## src/rtl/hazard_ctrl_if.sv

```systemverilog
// Hazard controller bus: ID-stage operand/destination info in, pipeline
// enables, flushes, retire strobe and event counters out.
interface hazard_ctrl_if;
   localparam int unsigned REG_AW = 5;
   localparam int unsigned CNT_W  = 32;

   logic              i_id_vld;
   logic [REG_AW-1:0] i_id_rs1_addr;
   logic [REG_AW-1:0] i_id_rs2_addr;
   logic              i_id_rs1_use;
   logic              i_id_rs2_use;
   logic [REG_AW-1:0] i_id_rd_addr;
   logic              i_id_rd_wren;
   logic              i_ex_redirect;

   logic              o_pc_en;
   logic              o_pc_sel;
   logic              o_ifid_en;
   logic              o_ifid_flush;
   logic              o_idex_flush;
   logic              o_insn_vld;
   logic [CNT_W-1:0]  o_stall_cnt;
   logic [CNT_W-1:0]  o_flush_cnt;

   modport master (
      output i_id_vld, i_id_rs1_addr, i_id_rs2_addr, i_id_rs1_use, i_id_rs2_use,
             i_id_rd_addr, i_id_rd_wren, i_ex_redirect,
      input  o_pc_en, o_pc_sel, o_ifid_en, o_ifid_flush, o_idex_flush,
             o_insn_vld, o_stall_cnt, o_flush_cnt
   );

   modport slave (
      input  i_id_vld, i_id_rs1_addr, i_id_rs2_addr, i_id_rs1_use, i_id_rs2_use,
             i_id_rd_addr, i_id_rd_wren, i_ex_redirect,
      output o_pc_en, o_pc_sel, o_ifid_en, o_ifid_flush, o_idex_flush,
             o_insn_vld, o_stall_cnt, o_flush_cnt
   );
endinterface

```

## src/rtl/hazard_ctrl.sv

```systemverilog
// In-order 5-stage pipeline hazard controller: RAW scoreboard over EX/MEM(/WB),
// stall/redirect steering of PC and IF/ID, and stall/redirect event counters.
module hazard_ctrl #(
   parameter bit WB_BYPASS = 1'b1
) (
   input  logic         i_clk,
   input  logic         i_rstn,
   hazard_ctrl_if.slave bus
);
   localparam int unsigned REG_AW = 5;
   localparam int unsigned CNT_W  = 32;

   typedef struct packed {
      logic              vld;
      logic [REG_AW-1:0] rd;
   } slot_t;

   slot_t            ex_slot, mem_slot, wb_slot;
   logic             ex_v, mem_v, wb_v;
   logic [CNT_W-1:0] stall_cnt, flush_cnt;

   logic rs1_hit, rs2_hit, hazard, stall, issue;

   function automatic logic slot_hit(input slot_t s, input logic [REG_AW-1:0] rs);
      return s.vld && (s.rd == rs);
   endfunction

   // WB is only compared when the regfile cannot forward a same-cycle write
   always_comb begin
      rs1_hit = bus.i_id_rs1_use && (bus.i_id_rs1_addr != '0) &&
                (slot_hit(ex_slot, bus.i_id_rs1_addr) || slot_hit(mem_slot, bus.i_id_rs1_addr) ||
                 (!WB_BYPASS && slot_hit(wb_slot, bus.i_id_rs1_addr)));
      rs2_hit = bus.i_id_rs2_use && (bus.i_id_rs2_addr != '0) &&
                (slot_hit(ex_slot, bus.i_id_rs2_addr) || slot_hit(mem_slot, bus.i_id_rs2_addr) ||
                 (!WB_BYPASS && slot_hit(wb_slot, bus.i_id_rs2_addr)));
      hazard  = bus.i_id_vld && (rs1_hit || rs2_hit);
      stall   = hazard && !bus.i_ex_redirect;
      issue   = !hazard && !bus.i_ex_redirect;
   end

   // Pipeline steering; redirect outranks a pending stall
   always_comb begin
      bus.o_pc_en      = 1'b1;
      bus.o_pc_sel     = 1'b0;
      bus.o_ifid_en    = 1'b1;
      bus.o_ifid_flush = 1'b0;
      bus.o_idex_flush = 1'b0;
      if (bus.i_ex_redirect) begin
         bus.o_pc_sel     = 1'b1;
         bus.o_ifid_flush = 1'b1;
         bus.o_idex_flush = 1'b1;
      end else if (hazard) begin
         bus.o_pc_en      = 1'b0;
         bus.o_ifid_en    = 1'b0;
         bus.o_idex_flush = 1'b1;
      end
   end

   // Scoreboard shift; a stalled or flushed ID slot enters EX as a bubble
   always_ff @(posedge i_clk or negedge i_rstn) begin
      if (!i_rstn) begin
         ex_slot  <= '0;
         mem_slot <= '0;
         wb_slot  <= '0;
         ex_v     <= 1'b0;
         mem_v    <= 1'b0;
         wb_v     <= 1'b0;
      end else begin
         wb_slot  <= mem_slot;
         mem_slot <= ex_slot;
         wb_v     <= mem_v;
         mem_v    <= ex_v;
         if (issue) begin
            ex_slot.vld <= bus.i_id_vld && bus.i_id_rd_wren && (bus.i_id_rd_addr != '0);
            ex_slot.rd  <= bus.i_id_rd_addr;
            ex_v        <= bus.i_id_vld;
         end else begin
            ex_slot <= '0;
            ex_v    <= 1'b0;
         end
      end
   end

   always_ff @(posedge i_clk or negedge i_rstn) begin
      if (!i_rstn) begin
         stall_cnt <= '0;
         flush_cnt <= '0;
      end else begin
         if (stall)             stall_cnt <= stall_cnt + CNT_W'(1);
         if (bus.i_ex_redirect) flush_cnt <= flush_cnt + CNT_W'(1);
      end
   end

   assign bus.o_insn_vld  = wb_v;
   assign bus.o_stall_cnt = stall_cnt;
   assign bus.o_flush_cnt = flush_cnt;

endmodule

```

## src/flat_wrapper.sv

```systemverilog
// flat-port wrapper written by rule: the top's interface ports become plain ports
module hazard_ctrl_flat 
#(
   parameter bit WB_BYPASS = 1'b1
)
  (i_clk, i_rstn, bus_i_id_vld, bus_i_id_rs1_addr, bus_i_id_rs2_addr, bus_i_id_rs1_use, bus_i_id_rs2_use, bus_i_id_rd_addr, bus_i_id_rd_wren, bus_i_ex_redirect, bus_o_pc_en, bus_o_pc_sel, bus_o_ifid_en, bus_o_ifid_flush, bus_o_idex_flush, bus_o_insn_vld, bus_o_stall_cnt, bus_o_flush_cnt);
  hazard_ctrl_if bus_i ();
  input  logic i_clk;
  input  logic i_rstn;
  input wire logic [$bits(bus_i.i_id_vld)-1:0] bus_i_id_vld;
  input wire logic [$bits(bus_i.i_id_rs1_addr)-1:0] bus_i_id_rs1_addr;
  input wire logic [$bits(bus_i.i_id_rs2_addr)-1:0] bus_i_id_rs2_addr;
  input wire logic [$bits(bus_i.i_id_rs1_use)-1:0] bus_i_id_rs1_use;
  input wire logic [$bits(bus_i.i_id_rs2_use)-1:0] bus_i_id_rs2_use;
  input wire logic [$bits(bus_i.i_id_rd_addr)-1:0] bus_i_id_rd_addr;
  input wire logic [$bits(bus_i.i_id_rd_wren)-1:0] bus_i_id_rd_wren;
  input wire logic [$bits(bus_i.i_ex_redirect)-1:0] bus_i_ex_redirect;
  output wire logic [$bits(bus_i.o_pc_en)-1:0] bus_o_pc_en;
  output wire logic [$bits(bus_i.o_pc_sel)-1:0] bus_o_pc_sel;
  output wire logic [$bits(bus_i.o_ifid_en)-1:0] bus_o_ifid_en;
  output wire logic [$bits(bus_i.o_ifid_flush)-1:0] bus_o_ifid_flush;
  output wire logic [$bits(bus_i.o_idex_flush)-1:0] bus_o_idex_flush;
  output wire logic [$bits(bus_i.o_insn_vld)-1:0] bus_o_insn_vld;
  output wire logic [$bits(bus_i.o_stall_cnt)-1:0] bus_o_stall_cnt;
  output wire logic [$bits(bus_i.o_flush_cnt)-1:0] bus_o_flush_cnt;
  assign bus_i.i_id_vld = bus_i_id_vld;
  assign bus_i.i_id_rs1_addr = bus_i_id_rs1_addr;
  assign bus_i.i_id_rs2_addr = bus_i_id_rs2_addr;
  assign bus_i.i_id_rs1_use = bus_i_id_rs1_use;
  assign bus_i.i_id_rs2_use = bus_i_id_rs2_use;
  assign bus_i.i_id_rd_addr = bus_i_id_rd_addr;
  assign bus_i.i_id_rd_wren = bus_i_id_rd_wren;
  assign bus_i.i_ex_redirect = bus_i_ex_redirect;
  assign bus_o_pc_en = bus_i.o_pc_en;
  assign bus_o_pc_sel = bus_i.o_pc_sel;
  assign bus_o_ifid_en = bus_i.o_ifid_en;
  assign bus_o_ifid_flush = bus_i.o_ifid_flush;
  assign bus_o_idex_flush = bus_i.o_idex_flush;
  assign bus_o_insn_vld = bus_i.o_insn_vld;
  assign bus_o_stall_cnt = bus_i.o_stall_cnt;
  assign bus_o_flush_cnt = bus_i.o_flush_cnt;
  hazard_ctrl #(.WB_BYPASS(WB_BYPASS)) u_core (.i_clk(i_clk), .i_rstn(i_rstn), .bus(bus_i));
endmodule
```

## config.mk

```make
export PLATFORM = asap7
export DESIGN_NAME = hazard_ctrl_flat
export DESIGN_NICKNAME = d
export VERILOG_FILES = /design/src/rtl/hazard_ctrl_if.sv /design/src/rtl/hazard_ctrl.sv /design/src/flat_wrapper.sv
export SDC_FILE = /design/constraint.sdc
export NUM_CORES = 1
export LEC_CHECK = 0
export BUFFER_PORTS_ARGS = -buffer_cell BUFx4_ASAP7_75t_R
export CORE_ASPECT_RATIO = 2
export CORE_MARGIN = 2.5
export CORE_UTILIZATION = 60
export CORNER = WC
export DETAILED_ROUTE_END_ITERATION = 6
export PLACE_DENSITY = 0.87
export RECOVER_POWER = 25
export SETUP_SLACK_MARGIN = 40.0
export SYNTH_ARGS = -nofsm -noshare
export SYNTH_HDL_FRONTEND = slang
export SYNTH_SLANG_ARGS = --single-unit
```

## constraint.sdc

```tcl
# times in ps, capacitances in fF
create_clock -name i_clk -period 1100 [get_ports i_clk]
set_input_delay 110 -clock i_clk [delete_from_list [all_inputs] [get_ports i_clk]]
set_output_delay 110 -clock i_clk [all_outputs]
set_load 2 [all_outputs]
```

## asap7_excerpts/config.mk

```make
# Some lines of asap7/config.mk
# A value set with ?= is a default, which the design's own settings replace.
export DONT_USE_CELLS          = *x1p*_ASAP7* *xp*_ASAP7*
export DONT_USE_CELLS          += SDF* ICG*
export IO_PLACER_H             ?= M4
export IO_PLACER_V             ?= M5
export PLACE_DENSITY ?= 0.60
export MIN_ROUTING_LAYER       ?= M2
export MIN_CLK_ROUTING_LAYER   ?= M4
export MAX_ROUTING_LAYER       ?= M7
```

## asap7_excerpts/tech.lef

```lef
# Some lines of asap7/lef/asap7_tech_1x_201209.lef
LAYER M1
  TYPE ROUTING ;
  DIRECTION VERTICAL ;
  PITCH 0.036 ;
  WIDTH 0.018 ;
END M1
LAYER M2
  TYPE ROUTING ;
  DIRECTION HORIZONTAL ;
  WIDTH 0.018 ;
  PITCH 0.045 0.036 ;
END M2
LAYER M3
  TYPE ROUTING ;
  DIRECTION VERTICAL ;
  PITCH 0.036 ;
  WIDTH 0.018 ;
END M3
LAYER M4
  TYPE ROUTING ;
  DIRECTION HORIZONTAL ;
  PITCH 0.048 ;
  WIDTH 0.024 ;
END M4
LAYER M5
  TYPE ROUTING ;
  DIRECTION VERTICAL ;
  PITCH 0.048 ;
  WIDTH 0.024 ;
END M5
LAYER M6
  TYPE ROUTING ;
  DIRECTION HORIZONTAL ;
  PITCH 0.064 ;
  WIDTH 0.032 ;
END M6
LAYER M7
  TYPE ROUTING ;
  DIRECTION VERTICAL ;
  PITCH 0.064 ;
  WIDTH 0.032 ;
  TYPE ROUTING ;
  DIRECTION VERTICAL ;
END M7
# Some lines of asap7/lef/asap7sc7p5t_28_R_1x_220121a.lef
SITE asap7sc7p5t
  CLASS CORE ;
  SIZE 0.054 BY 0.270 ;
END asap7sc7p5t
```

## asap7_excerpts/setRC.tcl

```tcl
# Some lines of asap7/setRC.tcl
# Resistance in kohm and capacitance in fF, per um of wire. Final timing uses extracted values instead.
set_layer_rc -layer M2 -resistance 4.62311E-02 -capacitance 1.84542E-01
set_layer_rc -layer M3 -resistance 3.63251E-02 -capacitance 1.53955E-01
set_layer_rc -layer M4 -resistance 2.03083E-02 -capacitance 1.89434E-01
set_layer_rc -layer M5 -resistance 1.93005E-02 -capacitance 1.71593E-01
set_layer_rc -layer M6 -resistance 1.18619E-02 -capacitance 1.76146E-01
set_layer_rc -layer M7 -resistance 1.25311E-02 -capacitance 1.47030E-01
set_wire_rc -signal -resistance 3.23151E-02 -capacitance 1.73323E-01
set_wire_rc -clock -resistance 5.13971E-02 -capacitance 1.44549E-01
```

## asap7_excerpts/cells.lib

```liberty
/* Parts of the Liberty data used for synthesis and timing (excerpt, values as in the source).
   Cells: for some kinds of gate, the type with the most total area after synthesis of run 1. It
   also covers part of the worst setup path after layout of run 1. Some of that path's arcs have
   their delay table, in full. Where several tables fit an arc's edges, the slowest sets its delay;
   tables that set no delay on this path are left out. The other tables are samples, cut to their
   first index points. All files have the units and conditions of the first. Other cells, attributes
   and tables are omitted. */
/* asap7/lib/NLDM/asap7sc7p5t_AO_RVT_SS_nldm_211120.lib.gz */
library (asap7sc7p5t_AO_RVT_SS_nldm_211120) {
  delay_model : table_lookup;
  capacitive_load_unit (1,ff);
  leakage_power_unit : "1pW";
  time_unit : "1ps";
  voltage_unit : "1V";
  nom_temperature : 100;
  nom_voltage : 0.63;
  operating_conditions (PVT_0P63V_100C) {
    process : 1;
    temperature : 100;
    voltage : 0.63;
  }
  lu_table_template (delay_template_7x7_x1) {
    variable_1 : input_net_transition;
    variable_2 : total_output_net_capacitance;
  }
  cell (AO32x1_ASAP7_75t_R) {
    area : 0.11664;
    pin (Y) {
      direction : output;
      function : "(A1 * A2 * A3) + (B1 * B2)";
      timing () {
        related_pin : "A2";
        timing_sense : positive_unate;
        timing_type : combinational;
        when : "(A1 * A3 * B1 * !B2)";
        cell_rise (delay_template_7x7_x1) {
          index_1 ("5, 10, 20, 40, 80, 160, 320");
          index_2 ("0.72, 1.44, 2.88, 5.76, 11.52, 23.04, 46.08");
          values ( \
            "32.6823, 38.5894, 48.8499, 67.8632, 104.934, 178.65, 325.829", \
            "34.0297, 39.9348, 50.2149, 69.2184, 106.287, 180.004, 327.182", \
            "36.5737, 42.472, 52.7516, 71.7593, 108.837, 182.559, 329.738", \
            "41.4981, 47.4199, 57.7068, 76.7396, 113.823, 187.557, 334.741", \
            "49.4339, 55.4756, 65.9371, 85.0961, 122.218, 195.981, 343.174", \
            "60.6815, 67.0039, 77.599, 96.9493, 134.252, 208.145, 355.286", \
            "75.6254, 82.4974, 93.6431, 113.169, 150.546, 224.967, 372.212" \
          );
        }
      }
    }
    pin (A1) {
      direction : input;
      capacitance : 0.466978;
    }
    pin (A2) {
      direction : input;
      capacitance : 0.382854;
    }
    pin (A3) {
      direction : input;
      capacitance : 0.431154;
    }
    pin (B1) {
      direction : input;
      capacitance : 0.415392;
    }
    pin (B2) {
      direction : input;
      capacitance : 0.373094;
    }
  }
}
/* asap7/lib/NLDM/asap7sc7p5t_INVBUF_RVT_SS_nldm_220122.lib.gz */
library (asap7sc7p5t_INVBUF_RVT_SS_nldm_211120) {
  lu_table_template (delay_template_7x7_x1) {
    variable_1 : input_net_transition;
    variable_2 : total_output_net_capacitance;
  }
  cell (INVx1_ASAP7_75t_R) {
    area : 0.04374;
    leakage_power () {
      value : 707.158;
    }
    pin (Y) {
      direction : output;
      function : "!A";
      timing () {
        related_pin : "A";
        timing_sense : negative_unate;
        timing_type : combinational;
        cell_fall (delay_template_7x7_x1) {
          index_1 ("5, 10, 20, 40, 80, 160, 320");
          index_2 ("0.72, 1.44, 2.88, 5.76, 11.52, 23.04, 46.08");
          values ( \
            "8.10077, 11.6397, 18.61, 32.5206, 60.4052, 116.053, 227.272", \
            "10.0385, 13.475, 20.5114, 34.4091, 62.2385, 117.783, 229.035", \
            "13.3213, 17.2632, 24.2587, 38.2193, 66.037, 121.527, 232.688", \
            "17.9629, 23.5335, 31.9242, 45.8725, 73.6283, 129.002, 240.03", \
            "24.2246, 32.2549, 44.0278, 61.344, 89.3587, 144.255, 254.776", \
            "32.7812, 43.8698, 60.0924, 84.6722, 119.795, 176.055, 286.655", \
            "43.8774, 59.4999, 82.2933, 116.631, 166.354, 236.966, 349.355" \
          );
        }
      }
    }
    pin (A) {
      direction : input;
      capacitance : 0.578766;
    }
  }
}
/* asap7/lib/NLDM/asap7sc7p5t_SEQ_RVT_SS_nldm_220123.lib */
library (asap7sc7p5t_SEQ_RVT_SS_nldm_220123) {
  power_lut_template (passive_power_template_7x1) {
    variable_1 : input_transition_time;
  }
  cell (DFFASRHQNx1_ASAP7_75t_R) {
    area : 0.37908;
    leakage_power () {
      value : 4004.39;
    }
    pin (QN) {
      direction : output;
      function : "IQN";
    }
    pin (CLK) {
      direction : input;
      capacitance : 0.433982;
      internal_power () {
        when : "(!D * !RESETN * !SETN * !QN)";
        rise_power (passive_power_template_7x1) {
          index_1 ("5, 10");
          values ( \
            "0.212268, 0.210696" \
          );
        }
      }
    }
    pin (D) {
      direction : input;
      capacitance : 0.527811;
    }
    pin (RESETN) {
      direction : input;
      capacitance : 0.704025;
    }
    pin (SETN) {
      direction : input;
      capacitance : 1.02641;
    }
    ff (IQN,IQNN) {
      clear : "!SETN";
      clocked_on : "CLK";
      next_state : "!D";
      preset : "!RESETN";
    }
  }
}
/* asap7/lib/NLDM/asap7sc7p5t_SIMPLE_RVT_SS_nldm_211120.lib.gz */
library (asap7sc7p5t_SIMPLE_RVT_SS_nldm_211120) {
  lu_table_template (delay_template_7x7_x1) {
    variable_1 : input_net_transition;
    variable_2 : total_output_net_capacitance;
  }
  cell (AND3x1_ASAP7_75t_R) {
    area : 0.08748;
    leakage_power () {
      value : 1507.8;
    }
    pin (Y) {
      direction : output;
      function : "(A * B * C)";
    }
    pin (A) {
      direction : input;
      capacitance : 0.548668;
    }
    pin (B) {
      direction : input;
      capacitance : 0.511133;
    }
    pin (C) {
      direction : input;
      capacitance : 0.510343;
    }
  }
  cell (OR4x1_ASAP7_75t_R) {
    area : 0.10206;
    leakage_power () {
      value : 1032.95;
    }
    pin (Y) {
      direction : output;
      function : "(A) + (B) + (C) + (D)";
    }
    pin (A) {
      direction : input;
      capacitance : 0.553988;
    }
    pin (B) {
      direction : input;
      capacitance : 0.50988;
    }
    pin (C) {
      direction : input;
      capacitance : 0.505853;
    }
    pin (D) {
      direction : input;
      capacitance : 0.524946;
    }
  }
  cell (XNOR2x2_ASAP7_75t_R) {
    area : 0.16038;
    leakage_power () {
      value : 3279.96;
    }
    pin (Y) {
      direction : output;
      function : "(A * B) + (!A * !B)";
    }
    pin (A) {
      direction : input;
      capacitance : 0.902191;
    }
    pin (B) {
      direction : input;
      capacitance : 0.858791;
    }
  }
  cell (XOR2x2_ASAP7_75t_R) {
    area : 0.16038;
    pin (Y) {
      direction : output;
      function : "(A * !B) + (!A * B)";
      timing () {
        related_pin : "B";
        timing_sense : negative_unate;
        timing_type : combinational;
        when : "A";
        cell_rise (delay_template_7x7_x1) {
          index_1 ("5, 10, 20, 40, 80, 160, 320");
          index_2 ("1.44, 2.88, 5.76, 11.52, 23.04, 46.08, 92.16");
          values ( \
            "48.0497, 54.0224, 64.3337, 83.3886, 120.534, 194.388, 341.919", \
            "49.7618, 55.7399, 66.0487, 85.1053, 122.241, 196.098, 343.629", \
            "53.2917, 59.2748, 69.5745, 88.6406, 125.774, 199.636, 347.158", \
            "59.9333, 65.8999, 76.2168, 95.2754, 132.416, 206.286, 353.81", \
            "69.838, 75.7896, 86.1243, 105.15, 142.285, 216.159, 363.678", \
            "83.8464, 89.8655, 100.182, 119.226, 156.364, 230.307, 377.755", \
            "102.934, 108.948, 119.326, 138.453, 175.631, 249.431, 397.015" \
          );
        }
      }
    }
    pin (A) {
      direction : input;
      capacitance : 0.847255;
    }
    pin (B) {
      direction : input;
      capacitance : 0.901156;
    }
  }
}
```

# Yosys cells after proc, flatten, opt, wreduce, memory -nomap -nowiden
# Index checks and enable logic that the tools add are counted.
# op_classes
add_sub_neg	2
eq_ne	4
mux	7
n_reduce_logical	21
# ops
operator	count
32-bit by 1-bit adder with 32-bit output, second input constant	2
5-bit equality test	4
5-bit nonzero test	3
1-bit logical AND	13
1-bit two-way mux	6
6-bit two-way mux	1
1-bit logical OR	3
1-bit logical NOT	2
# totals
reg_bits	79
output_inout_bits	70

# Depth between registers and ports, before layout
# Gate-level depths: netlist of run 1.
# logic_depth
depth_word	9
mapped_depth	8

# Worst setup path before layout of run 1
# OpenSTA, ideal clock, no wires.
# synth_path
kind	flip-flop to output port
start	register u_core.ex_slot[1] (netlist name)
end	output port bus_o_pc_en
arrival_time_ps	427.8
required_time_ps	990.0
path_slack_ps	562.2
stages_incl_launch_ff	8
cell_sequence	DFFASRHQNx1 XOR2x2 AND4x1 AO32x1 AO32x1 BUFx2 INVx1 BUFx2
# synth_via
elab_chain_cells	8
word_cells_on_any_way	12
# synth_lines
item	line	source
start, declared	hazard_ctrl.sv:18	slot_t ex_slot, mem_slot, wb_slot;
5-bit equality test	hazard_ctrl.sv:25	return s.vld && (s.rd == rs);
1-bit logical AND	hazard_ctrl.sv:25	
1-bit logical OR, on equally long branches	hazard_ctrl.sv:31, hazard_ctrl.sv:34	
1-bit logical AND, on equally long branches	hazard_ctrl.sv:30, hazard_ctrl.sv:33	
1-bit logical OR (*)	hazard_ctrl.sv:36	hazard = bus.i_id_vld && (rs1_hit || rs2_hit);
1-bit logical AND (*)	hazard_ctrl.sv:36	
1-bit two-way mux (*) (2 in series)	n/a	
end, declared	flat_wrapper.sv:18	output wire logic [$bits(bus_i.o_pc_en)-1:0] bus_o_pc_en;
# Every way passes the cells marked *; elsewhere a longest branch is shown, timed or not.

# Worst setup path in the final report of run 1
# layout_path
start	register u_core.ex_slot[1] (netlist name)
end	output port bus_o_pc_en
# layout_via
elab_chain_cells	8
word_cells_on_any_way	12
# layout_lines
item	line	source
5-bit equality test	hazard_ctrl.sv:25	
1-bit logical AND	hazard_ctrl.sv:25	
1-bit logical OR, on equally long branches	hazard_ctrl.sv:31, hazard_ctrl.sv:34	
1-bit logical AND, on equally long branches	hazard_ctrl.sv:30, hazard_ctrl.sv:33	
1-bit logical OR (*)	hazard_ctrl.sv:36	
1-bit logical AND (*)	hazard_ctrl.sv:36	
1-bit two-way mux (*)	hazard_ctrl.sv:52	end else if (hazard) begin
1-bit two-way mux (*)	hazard_ctrl.sv:48	if (bus.i_ex_redirect) begin
# Marked as above.

# Cells and area after synthesis of run 1, for the excerpt's cell types
# synth_cell_usage
lib_cell	count	total_area_um2
DFFASRHQNx1	79	29.947
XNOR2x2	52	8.340
INVx1	81	3.543
XOR2x2	18	2.887
OR4x1	16	1.633
AND3x1	17	1.487
AO32x1	3	0.350
other types (22)	105	10.614
all cells	371	58.801

# Slew, load and delay along the final worst setup path of run 1
# Extracted parasitics: loads include the wires, and delays are computed at the effective capacitance, not at the whole load.
# layout_launch
kind	flip-flop to output port
launch_clk_at_ps	90.8
# layout_path_arcs
lib_cell	pins	edges	input_wire_delay_ps	in_slew_ps	load_cap_fF	arc_delay_ps
DFFASRHQNx1	CLK to QN	rise to fall	0.0	34.1	3.61	119.3
XOR2x2	B to Y	fall to rise	0.5	68.7	0.73	64.1
AND4x1	A to Y	rise to rise	0.1	16.3	0.43	39.0
AO32x1	A2 to Y	rise to rise	0.0	18.6	1.34	41.2
AO32x2	B2 to Y	rise to rise	0.2	29.6	23.91	118.6
INVx1	A to Y	rise to fall	11.8	195.6	1.18	43.0
BUFx4	A to Y	fall to fall	0.1	50.0	2.34	54.7
# layout_path_end
arrival_time_ps	583.7
required_time_ps	990.0
path_slack_ps	406.3

==> results of run 1 <==
-- layout make-up --
cell class,instances,area share [%]
Timing Repair Buffer,92,12.4
Multi-Input combinational cell,200,32.5
Clock buffer,11,1.42
Inverter,82,4.79
Clock inverter,5,0.543
Tap cell,102,3.96
Sequential cell,79,39.8
Tie cell,79,4.59
-- state kept, by name, summed over array words and instances, names as in the netlist --
signal and count:
u_core.bus.o_flush_cnt 32, u_core.bus.o_insn_vld 1, u_core.bus.o_stall_cnt 32, u_core.ex_slot 6, u_core.ex_v 1, u_core.mem_slot 6
u_core.mem_v 1
-- kinds of logic after synthesis --
logic type | Yosys count
buffers and inverters | 91
flip-flops | 79
XOR/XNOR | 73
AO/OA/AOI/OAI | 20
other | 1
AND/OR/NAND/NOR | 107
-- per-layer routing --
metal  routed length (µm)  vias up  share of wire [%]
M5                     89        0                7.2
M6                      0        0                  0
M7                      0        -                  0
M3                    677      250                 55
M4                    135       66                 11
M2                    334     2143                 27
M1                      -     1448                  -
-- worst paths after layout --
path | startpoint | end | slack [ps] | cells after the start
worst max-delay path | u_core.ex_slot[1] | bus_o_pc_en | 406 | 6
worst min-delay path | bus_i_id_rd_addr[3] | u_core.ex_slot[3] | 51 | 2
worst max register to register | u_core.bus.o_stall_cnt[8] | u_core.bus.o_stall_cnt[30] | 525 | 6
worst min register to register | u_core.ex_v | u_core.mem_v | 62 | 1
max in group asynchronous | i_rstn | u_core.bus.o_flush_cnt[10] | 794 | 2
min in group asynchronous | i_rstn | u_core.bus.o_stall_cnt[30] | 69 | 1
-- cell usage in the layout, fill, tap and decap left out --
cell / instances
INVx2: 1
AO32x2: 1
TIEHIx1: 79
AND2x2: 9
XNOR2x2: 52
OR2x4: 2
INVx3: 3
OR4x1: 16
OA21x2: 4
NOR2x1: 12
BUFx4: 99
NAND2x1: 1
XOR2x2: 18
NAND3x1: 1
AO22x1: 1
OAI21x1: 4
AOI21x1: 5
OR5x1: 7
XNOR2x1: 3
INVx1: 81
DFFASRHQNx1: 79
OR2x2: 5
INVx4: 1
BUFx2: 4
AND4x1: 14
INVx5: 1
OR3x1: 14
AND5x1: 7
AO21x1: 3
AND3x1: 17
NOR3x1: 1
AO32x1: 2
OR5x2: 1
-- per-stage QoR --
| step | worst slack, ps | utilization [%] | std cells | power (mW) |
|---|---|---|---|---|
| 2_1_floorplan | 562 | - | 449 | 0.0961 |
| 3_3_place_gp | 487 | 77.5 | 634 | 0.113 |
| 3_5_place_dp | 479 | 77.5 | 634 | 0.114 |
| 4_1_cts | 410 | 79.0 | 650 | 0.150 |
| 5_1_grt | 382 | 79.0 | 650 | 0.154 |
| 6_report | 406 | 79.0 | 650 | 0.149 |
-- report_power, final --
part	internal (mW)	total, mW	switching, mW
Sequential	0.0631	0.0702	0.00690
Combinational	0.0228	0.0417	0.0183
Clock	0.0146	0.0372	0.0225
Total	0.101	0.149	0.0478
-- critical path: cells and delay by family (launching register included) --
kind / cells / cell delay, ps
AO/OA/AOI/OAI: 2 / 160
flip-flops: 1 / 119
buffers and inverters: 2 / 98
XOR/XNOR: 1 / 64
AND/OR/NAND/NOR: 1 / 39
==> results.toml, run 1 <==
[power]
power_density_nw_per_um2 = 1980
p_leak_nw = 749
vdd_drop_max_uv = 577

[worst_hold_path]
hp-class = "input pin to register"

[logic_synthesis]
ys_seq_area_share_pct = 50.9
syn-cell-area_um2 = 58.8
synth_xor_area_share_pct = 20.0
avgSynthCellArea_um2 = 0.158
ys_top_cells_by_count = "81 x INVx1, 79 x DFFASRHQNx1, 52 x XNOR2x2"
yosysWarnings = 1
netlist.area_leader.share_pct = 50.9
synth_simple_gate_area_share_pct = 17.8
yosysMostFrequentCell = "INVx1"
synth_top_cell_by_area = "DFFASRHQNx1"
ys_ff_latch = 79
yosysUniqueCellTypes = 29
synth_compound_area_share_pct = 3.74
synthTopCellsByArea = "DFFASRHQNx1 51%, XNOR2x2 14%, INVx1 6.0%"
synth_adder_area_share_pct = 0
postSynth.asyncResetShare_pct = 100
synthCells = 371
synth_comb_area_leader = "XOR/XNOR gates"
synth_ff_type = "DFFASRHQNx1"

[place]
place_area_um2 = 73.8
dp_hpwl_mm = 1.02
io_buffers = 91
gp_congestion = 0.616

[routing]
antenna_left = 0
first_pass_iters = 4
totalWireLength_mm = 1.24
vias = 3907
via_per_inst = 6.01
drtIter0Drc = 164
drcViolationCount = 0
detail_route.wl_per_cell_um = 1.90

[grt]
first_global_vias = 3874
grt_max_degree = 46
grt_overflow = 0
busiest_layer = "M3"
grt_pass1_wl_mm = 1.97
grtUsageTotal_pct = 6.66
use_m2_pct = 10.2
grt_util_m3_pct = 15.1
m4_usage_pct = 3.94

[floorplanning]
die_w_um = 12
core_area_um2 = 95.2
rows = 51
fp.dieArea_um2 = 228
die_h_um = 19
io_pins = 92
initial_core_util_pct = 61.8

[setup_path]
startpoint_type = "register"
path_cells = "XOR2x2 -> AND4x1 -> AO32x1 -> AO32x2 -> INVx1 -> BUFx4"
required_ps = 990
crit_type = "register to output port"
cp_slowest_cell = "DFFASRHQNx1"
critPathMaxFanout = 33
worstSetupEndpointType = "output port"
critPathMaxStageDelay_ps = 119
cp.arrival_ps = 584

[timing]
slew_headroom_pct = 3.81
rsz0062_at_grt = "false"
layout_min_cycle_time_ps = 694
min_period_over_period_pct = 63.1
clock_skew_ps = 6.67
fin_hold_ws_ps = 51.1
setup_tns_ps = 0
clock.fmax_ghz = 1.44
slew_violations = 0
worst_slew_pin_slew_ps = 308
setup_viol = 0
hold_viol = 0

[clock_network]
cts-hold-fix-buffers = 0
post-cts-setup-buffer-count = 0
cts_root_buffer = "BUFx4"
cts_tree = "done"
cts_buffers = 9
clk_path_buf_depth = 2
clkTransAtPathRegs_ps = 34
cts.sinks = 79
worst_skew_pair.late_latency_ps = 93
cts_resized = 0
cts_max_level = 3

[finish]
fillerInstances = 443
drive_gt1_share_pct = 36.7
multi_input_area_um2 = 24.4
antennaDiodeCount = 0
regArea_um2 = 29.9
area_growth_pct = 27.9
fin_area_um2 = 75.2
nNetsFinal = 565

[job]
cap_viol_max_count = 0

[run_status]
outcome = "finished clean"
Power figures use the tool's default switching activity.
==> inputs of run 2 (changes only) <==
--- a/config.mk
+++ b/config.mk
@@ -8,10 +8,10 @@
 export BUFFER_PORTS_ARGS = -buffer_cell BUFx4_ASAP7_75t_R
 export CORE_ASPECT_RATIO = 2
 export CORE_MARGIN = 2.5
-export CORE_UTILIZATION = 60
+export CORE_UTILIZATION = 56
 export CORNER = WC
 export DETAILED_ROUTE_END_ITERATION = 6
-export PLACE_DENSITY = 0.87
+export PLACE_DENSITY = 0.82
 export RECOVER_POWER = 25
 export SETUP_SLACK_MARGIN = 40.0
 export SYNTH_ARGS = -nofsm -noshare
==> constraint.sdc (replaced) <==
# times in ps, capacitances in fF
create_clock -name i_clk -period 690 [get_ports i_clk]
set_input_delay 69 -clock i_clk [delete_from_list [all_inputs] [get_ports i_clk]]
set_output_delay 69 -clock i_clk [all_outputs]
set_load 2 [all_outputs]
==> results.toml, run 2 (synthesis gave the netlist of run 1 again) <==
[floorplanning]
io_pins = 92
rows = 52
core_area_um2 = 101
initial_core_util_pct = 58.3
die_w_um = 12.2
fp.dieArea_um2 = 239
die_h_um = 19.5

[finish]
nNetsFinal = 566
instances_no_fill = 653
drive_gt1_share_pct = 36.6
area_growth_pct = 28.6
final_common_cell = "BUFx4"
utilization_pct = 75.0
fillerInstances = 502
antennaDiodeCount = 0
final_cell_mix = "99 x BUFx4, 81 x INVx1, 79 x DFFASRHQNx1, 79 x TIEHIx1, 52 x XNOR2x2"

[timing]
hold_viol = 0
fin_hold_ws_ps = 7.58
slew_violations = 62
setup_viol = 0
fin_ws_ps = 64.4
clock.fmax_ghz = 1.60
clock_skew_ps = 6.37
setup_tns_ps = 0
slew_headroom_pct = -30.1
rsz0062_at_grt = "false"
min_period_over_period_pct = 90.7
worst_slew_pin_slew_ps = 416
layout_min_cycle_time_ps = 626

[place]
pre_cts_ws_ps = 126
io_buffers = 91
dp_hpwl_um = 976
gp_congestion = 0.634
numPlacedInstances = 636

[worst_hold_path]
hp-start = "bus_i_id_rd_addr[2]"
hp-class = "input pin to register"

[setup_path]
crit_start = "u_core.ex_slot[1]"
worstSetupEndpointType = "output port"
startpoint_type = "register"
rr_startpoint = "u_core.bus.o_flush_cnt[4]"
required_ps = 621
cp.arrival_ps = 557
crit_type = "register to output port"
critPathMaxFanout = 17

[routing]
detail_route.wl_per_cell_um = 1.90
drtIter0Drc = 189
antenna_left = 0
via_per_inst = 5.95
first_pass_iters = 4
vias = 3885
drcViolationCount = 0
totalWireLength_mm = 1.24

[grt]
grtUsageTotal_pct = 6.32
first_global_vias = 3837
grt_overflow = 0
grt_max_degree = 62
grt_pass1_wl_mm = 1.93

[power]
p_leak_nw = 757
power_density_nw_per_um2 = 3240
vdd_drop_max_uv = 1310

[clock_network]
cts_tree = "done"
cts_resized = 0
cts_max_level = 3
worst_skew_pair.late_latency_ps = 93
cts.sinks = 79
cts_root_buffer = "BUFx4"
clkTransAtPathRegs_ps = 36
cts_buffers = 9
clk_path_buf_depth = 2
post-cts-setup-buffer-count = 0
cts-hold-fix-buffers = 0

[run_status]
violations = "max-slew violations"
outcome = "finished with violations"

[job]
cap_viol_max_count = 0
[run 2: final timing paths]
kind | end | slack (ps) | cells past startpoint
worst min register to register | u_core.bus.o_insn_vld | 67 | 1
worst max register to register | u_core.bus.o_flush_cnt[27] | 123 | 6
worst min-delay path | u_core.ex_slot[2] | 8 | 2
min in group asynchronous | u_core.bus.o_flush_cnt[7] | 64 | 1
worst max-delay path | bus_o_pc_en | 64 | 6
max in group asynchronous | u_core.mem_slot[3] | 402 | 2
[run 2: report_power, final]
part	total (mW)	switching, mW	internal (mW)
Clock	0.0672	0.0361	0.0310
Sequential	0.112	0.0112	0.101
Combinational	0.0659	0.0290	0.0364
Total	0.245	0.0764	0.168
[run 2: area by class of cell]
| type | count | area, µm² | share of cell area, % |
|---|---|---|---|
| Multi-Input combinational cell | 201 | 24.5 | 32.4 |
| Sequential cell | 79 | 29.9 | 39.6 |
| Clock buffer | 12 | 1.40 | 1.85 |
| Inverter | 82 | 3.60 | 4.76 |
| Tap cell | 104 | 3.03 | 4.01 |
| Tie cell | 79 | 3.46 | 4.57 |
| Clock inverter | 4 | 0.321 | 0.424 |
| Timing Repair Buffer | 92 | 9.33 | 12.3 |
[run 2: layer usage]
metal | GRT usage (%) | up-vias | wire, µm
M7 | 0 | - | 0
M6 | 0 | 0 | 0
M5 | 3.18 | 0 | 84
M4 | 4.15 | 70 | 169
M3 | 13.7 | 256 | 662
M2 | 9.77 | 2104 | 326
M1 | - | 1455 | -
[run 2: per-stage QoR]
step | area, µm² | power, mW
after floorplan | 62.2 | 0.153
after global placement | 73.8 | 0.180
after detailed placement | 73.8 | 0.181
after CTS | 75.7 | 0.247
after global routing | 75.6 | 0.254
final | 75.6 | 0.245
[run 2: critical path, cell delays in order, from the launching register on]
cell         delay [ps]
DFFASRHQNx1         117
XOR2x2               63
AND4x1               41
AO32x1               55
AO32x2               94
INVx1                37
BUFx4                52
==> inputs of run 3 (changes only) <==
--- a/config.mk
+++ b/config.mk
@@ -8,10 +8,9 @@
 export BUFFER_PORTS_ARGS = -buffer_cell BUFx4_ASAP7_75t_R
 export CORE_ASPECT_RATIO = 2
 export CORE_MARGIN = 2.5
-export CORE_UTILIZATION = 56
+export CORE_UTILIZATION = 30
 export CORNER = WC
 export DETAILED_ROUTE_END_ITERATION = 6
-export PLACE_DENSITY = 0.82
 export RECOVER_POWER = 25
 export SETUP_SLACK_MARGIN = 40.0
 export SYNTH_ARGS = -nofsm -noshare
==> results.toml, run 3 (synthesis gave the netlist of run 1 again) <==
[timing]
fin_ws_ps = 68.2
worst_slew_pin_slew_ps = 379
clock.fmax_ghz = 1.61
layout_min_cycle_time_ps = 622
rsz0062_at_grt = "false"
slew_headroom_pct = -18.5
slew_violations = 53
min_period_over_period_pct = 90.1
setup_tns_ps = 0
setup_viol = 0
hold_viol = 0
fin_hold_ws_ps = 11.1
clock_skew_ps = 6.64

[routing]
totalWireLength_mm = 1.39
drtIter0Drc = 91
drcViolationCount = 0
via_per_inst = 5.65
vias = 3948
antenna_left = 0
first_pass_iters = 4
detail_route.wl_per_cell_um = 1.99

[grt]
grt_overflow = 0
grtUsageTotal_pct = 4.53
first_global_vias = 3824
grt_pass1_wl_mm = 2.09
grt_max_degree = 53

[place]
numPlacedInstances = 676
gp_congestion = 0.539
dp_hpwl_mm = 1.09
pre_cts_ws_ps = 130
place_area_um2 = 75.0
io_buffers = 91

[run_status]
violations = "max-slew violations"
outcome = "finished with violations"

[setup_path]
crit_type = "register to output port"
worstSetupEndpointType = "output port"
cp.arrival_ps = 553
required_ps = 621
critPathMaxFanout = 17
startpoint_type = "register"

[finish]
utilization_pct = 40.4
drive_gt1_share_pct = 37.3
fillerInstances = 976
area_growth_pct = 31.2
antennaDiodeCount = 0
final_cell_mix = "99 x BUFx4, 81 x INVx1, 79 x DFFASRHQNx1, 79 x TIEHIx1, 52 x XNOR2x2"
multi_input_area_um2 = 24.5
final_common_cell = "BUFx4"
nNetsFinal = 572
fin_area_um2 = 77.1
instances_no_fill = 699
regArea_um2 = 29.9

[power]
p_leak_nw = 760
finalPower_uw = 243
power_density_nw_per_um2 = 3150
vdd_drop_max_uv = 1260

[clock_network]
cts.sinks = 79
cts_root_buffer = "BUFx4"
clkTransAtPathRegs_ps = 39
cts_max_level = 3
post-cts-setup-buffer-count = 0
cts_buffers = 9
worst_skew_pair.late_latency_ps = 95
cts_resized = 0
clk_path_buf_depth = 2
cts_tree = "done"

[floorplanning]
rows = 72
die_w_um = 14.9
fp.dieArea_um2 = 369
initial_core_util_pct = 30.8
core_area_um2 = 191
io_pins = 92
die_h_um = 24.8

[job]
cap_viol_max_count = 0

[worst_hold_path]
hp-class = "input pin to register"
==> run 3: cell types whose count changed in the layout (fill, tap and decap cells not counted) <==
| cell | delta |
|---|---|
| BUFx10 | -2 |
| BUFx2 | +4 |
| BUFx3 | +1 |
| INVx4 | -1 |
| INVx6 | +4 |
==> run 3: cell type report <==
class                           instances  area share, %
Tap cell                              144           5.44
Inverter                               82           4.67
Clock inverter                          7          0.907
Clock buffer                            9           1.19
Timing Repair Buffer                   98           12.7
Tie cell                               79           4.48
Sequential cell                        79           38.8
Multi-Input combinational cell        201           31.8
==> run 3: worst max-delay path: stages (launching register included) <==
cell and delay [ps]:
DFFASRHQNx1 116, XOR2x2 62, AND4x1 43, AO32x1 53, AO32x2 95, INVx1 34, BUFx4 50
==> run 3: repair_timing <==
item	in CTS	in global routing
hold buffers	0	6
setup endpoints to repair	2	0
hold endpoints to repair	0	10
==> run 3: layer usage <==
metal	vias up	routed length [µm]	track usage, %
M7	-	0	0
M6	0	0	0
M5	2	72	1.98
M4	65	131	2.39
M3	217	752	10.1
M2	2198	435	7.52
M1	1466	-	-
==> run 3: power breakdown <==
group / internal (mW) / leakage, nW / switching, mW / total (mW)
logic: 0.0367 / 529 / 0.0296 / 0.0669
clock network: 0.0235 / 26.9 / 0.0413 / 0.0648
registers: 0.100 / 205 / 0.0110 / 0.112
total: 0.161 / 760 / 0.0819 / 0.243
==> run 3: worst paths after layout <==
| kind | from | endpoint | slack, ps | cells past startpoint |
|---|---|---|---|---|
| min in group asynchronous | i_rstn | u_core.bus.o_flush_cnt[30] | 59 | 2 |
| worst min register to register | u_core.mem_v | u_core.bus.o_insn_vld | 67 | 1 |
| worst max-delay path | u_core.ex_slot[4] | bus_o_pc_en | 68 | 6 |
| max in group asynchronous | i_rstn | u_core.bus.o_flush_cnt[0] | 402 | 3 |
| worst max register to register | u_core.bus.o_stall_cnt[8] | u_core.bus.o_stall_cnt[30] | 118 | 6 |
| worst min-delay path | bus_i_id_vld | u_core.ex_v | 11 | 2 |
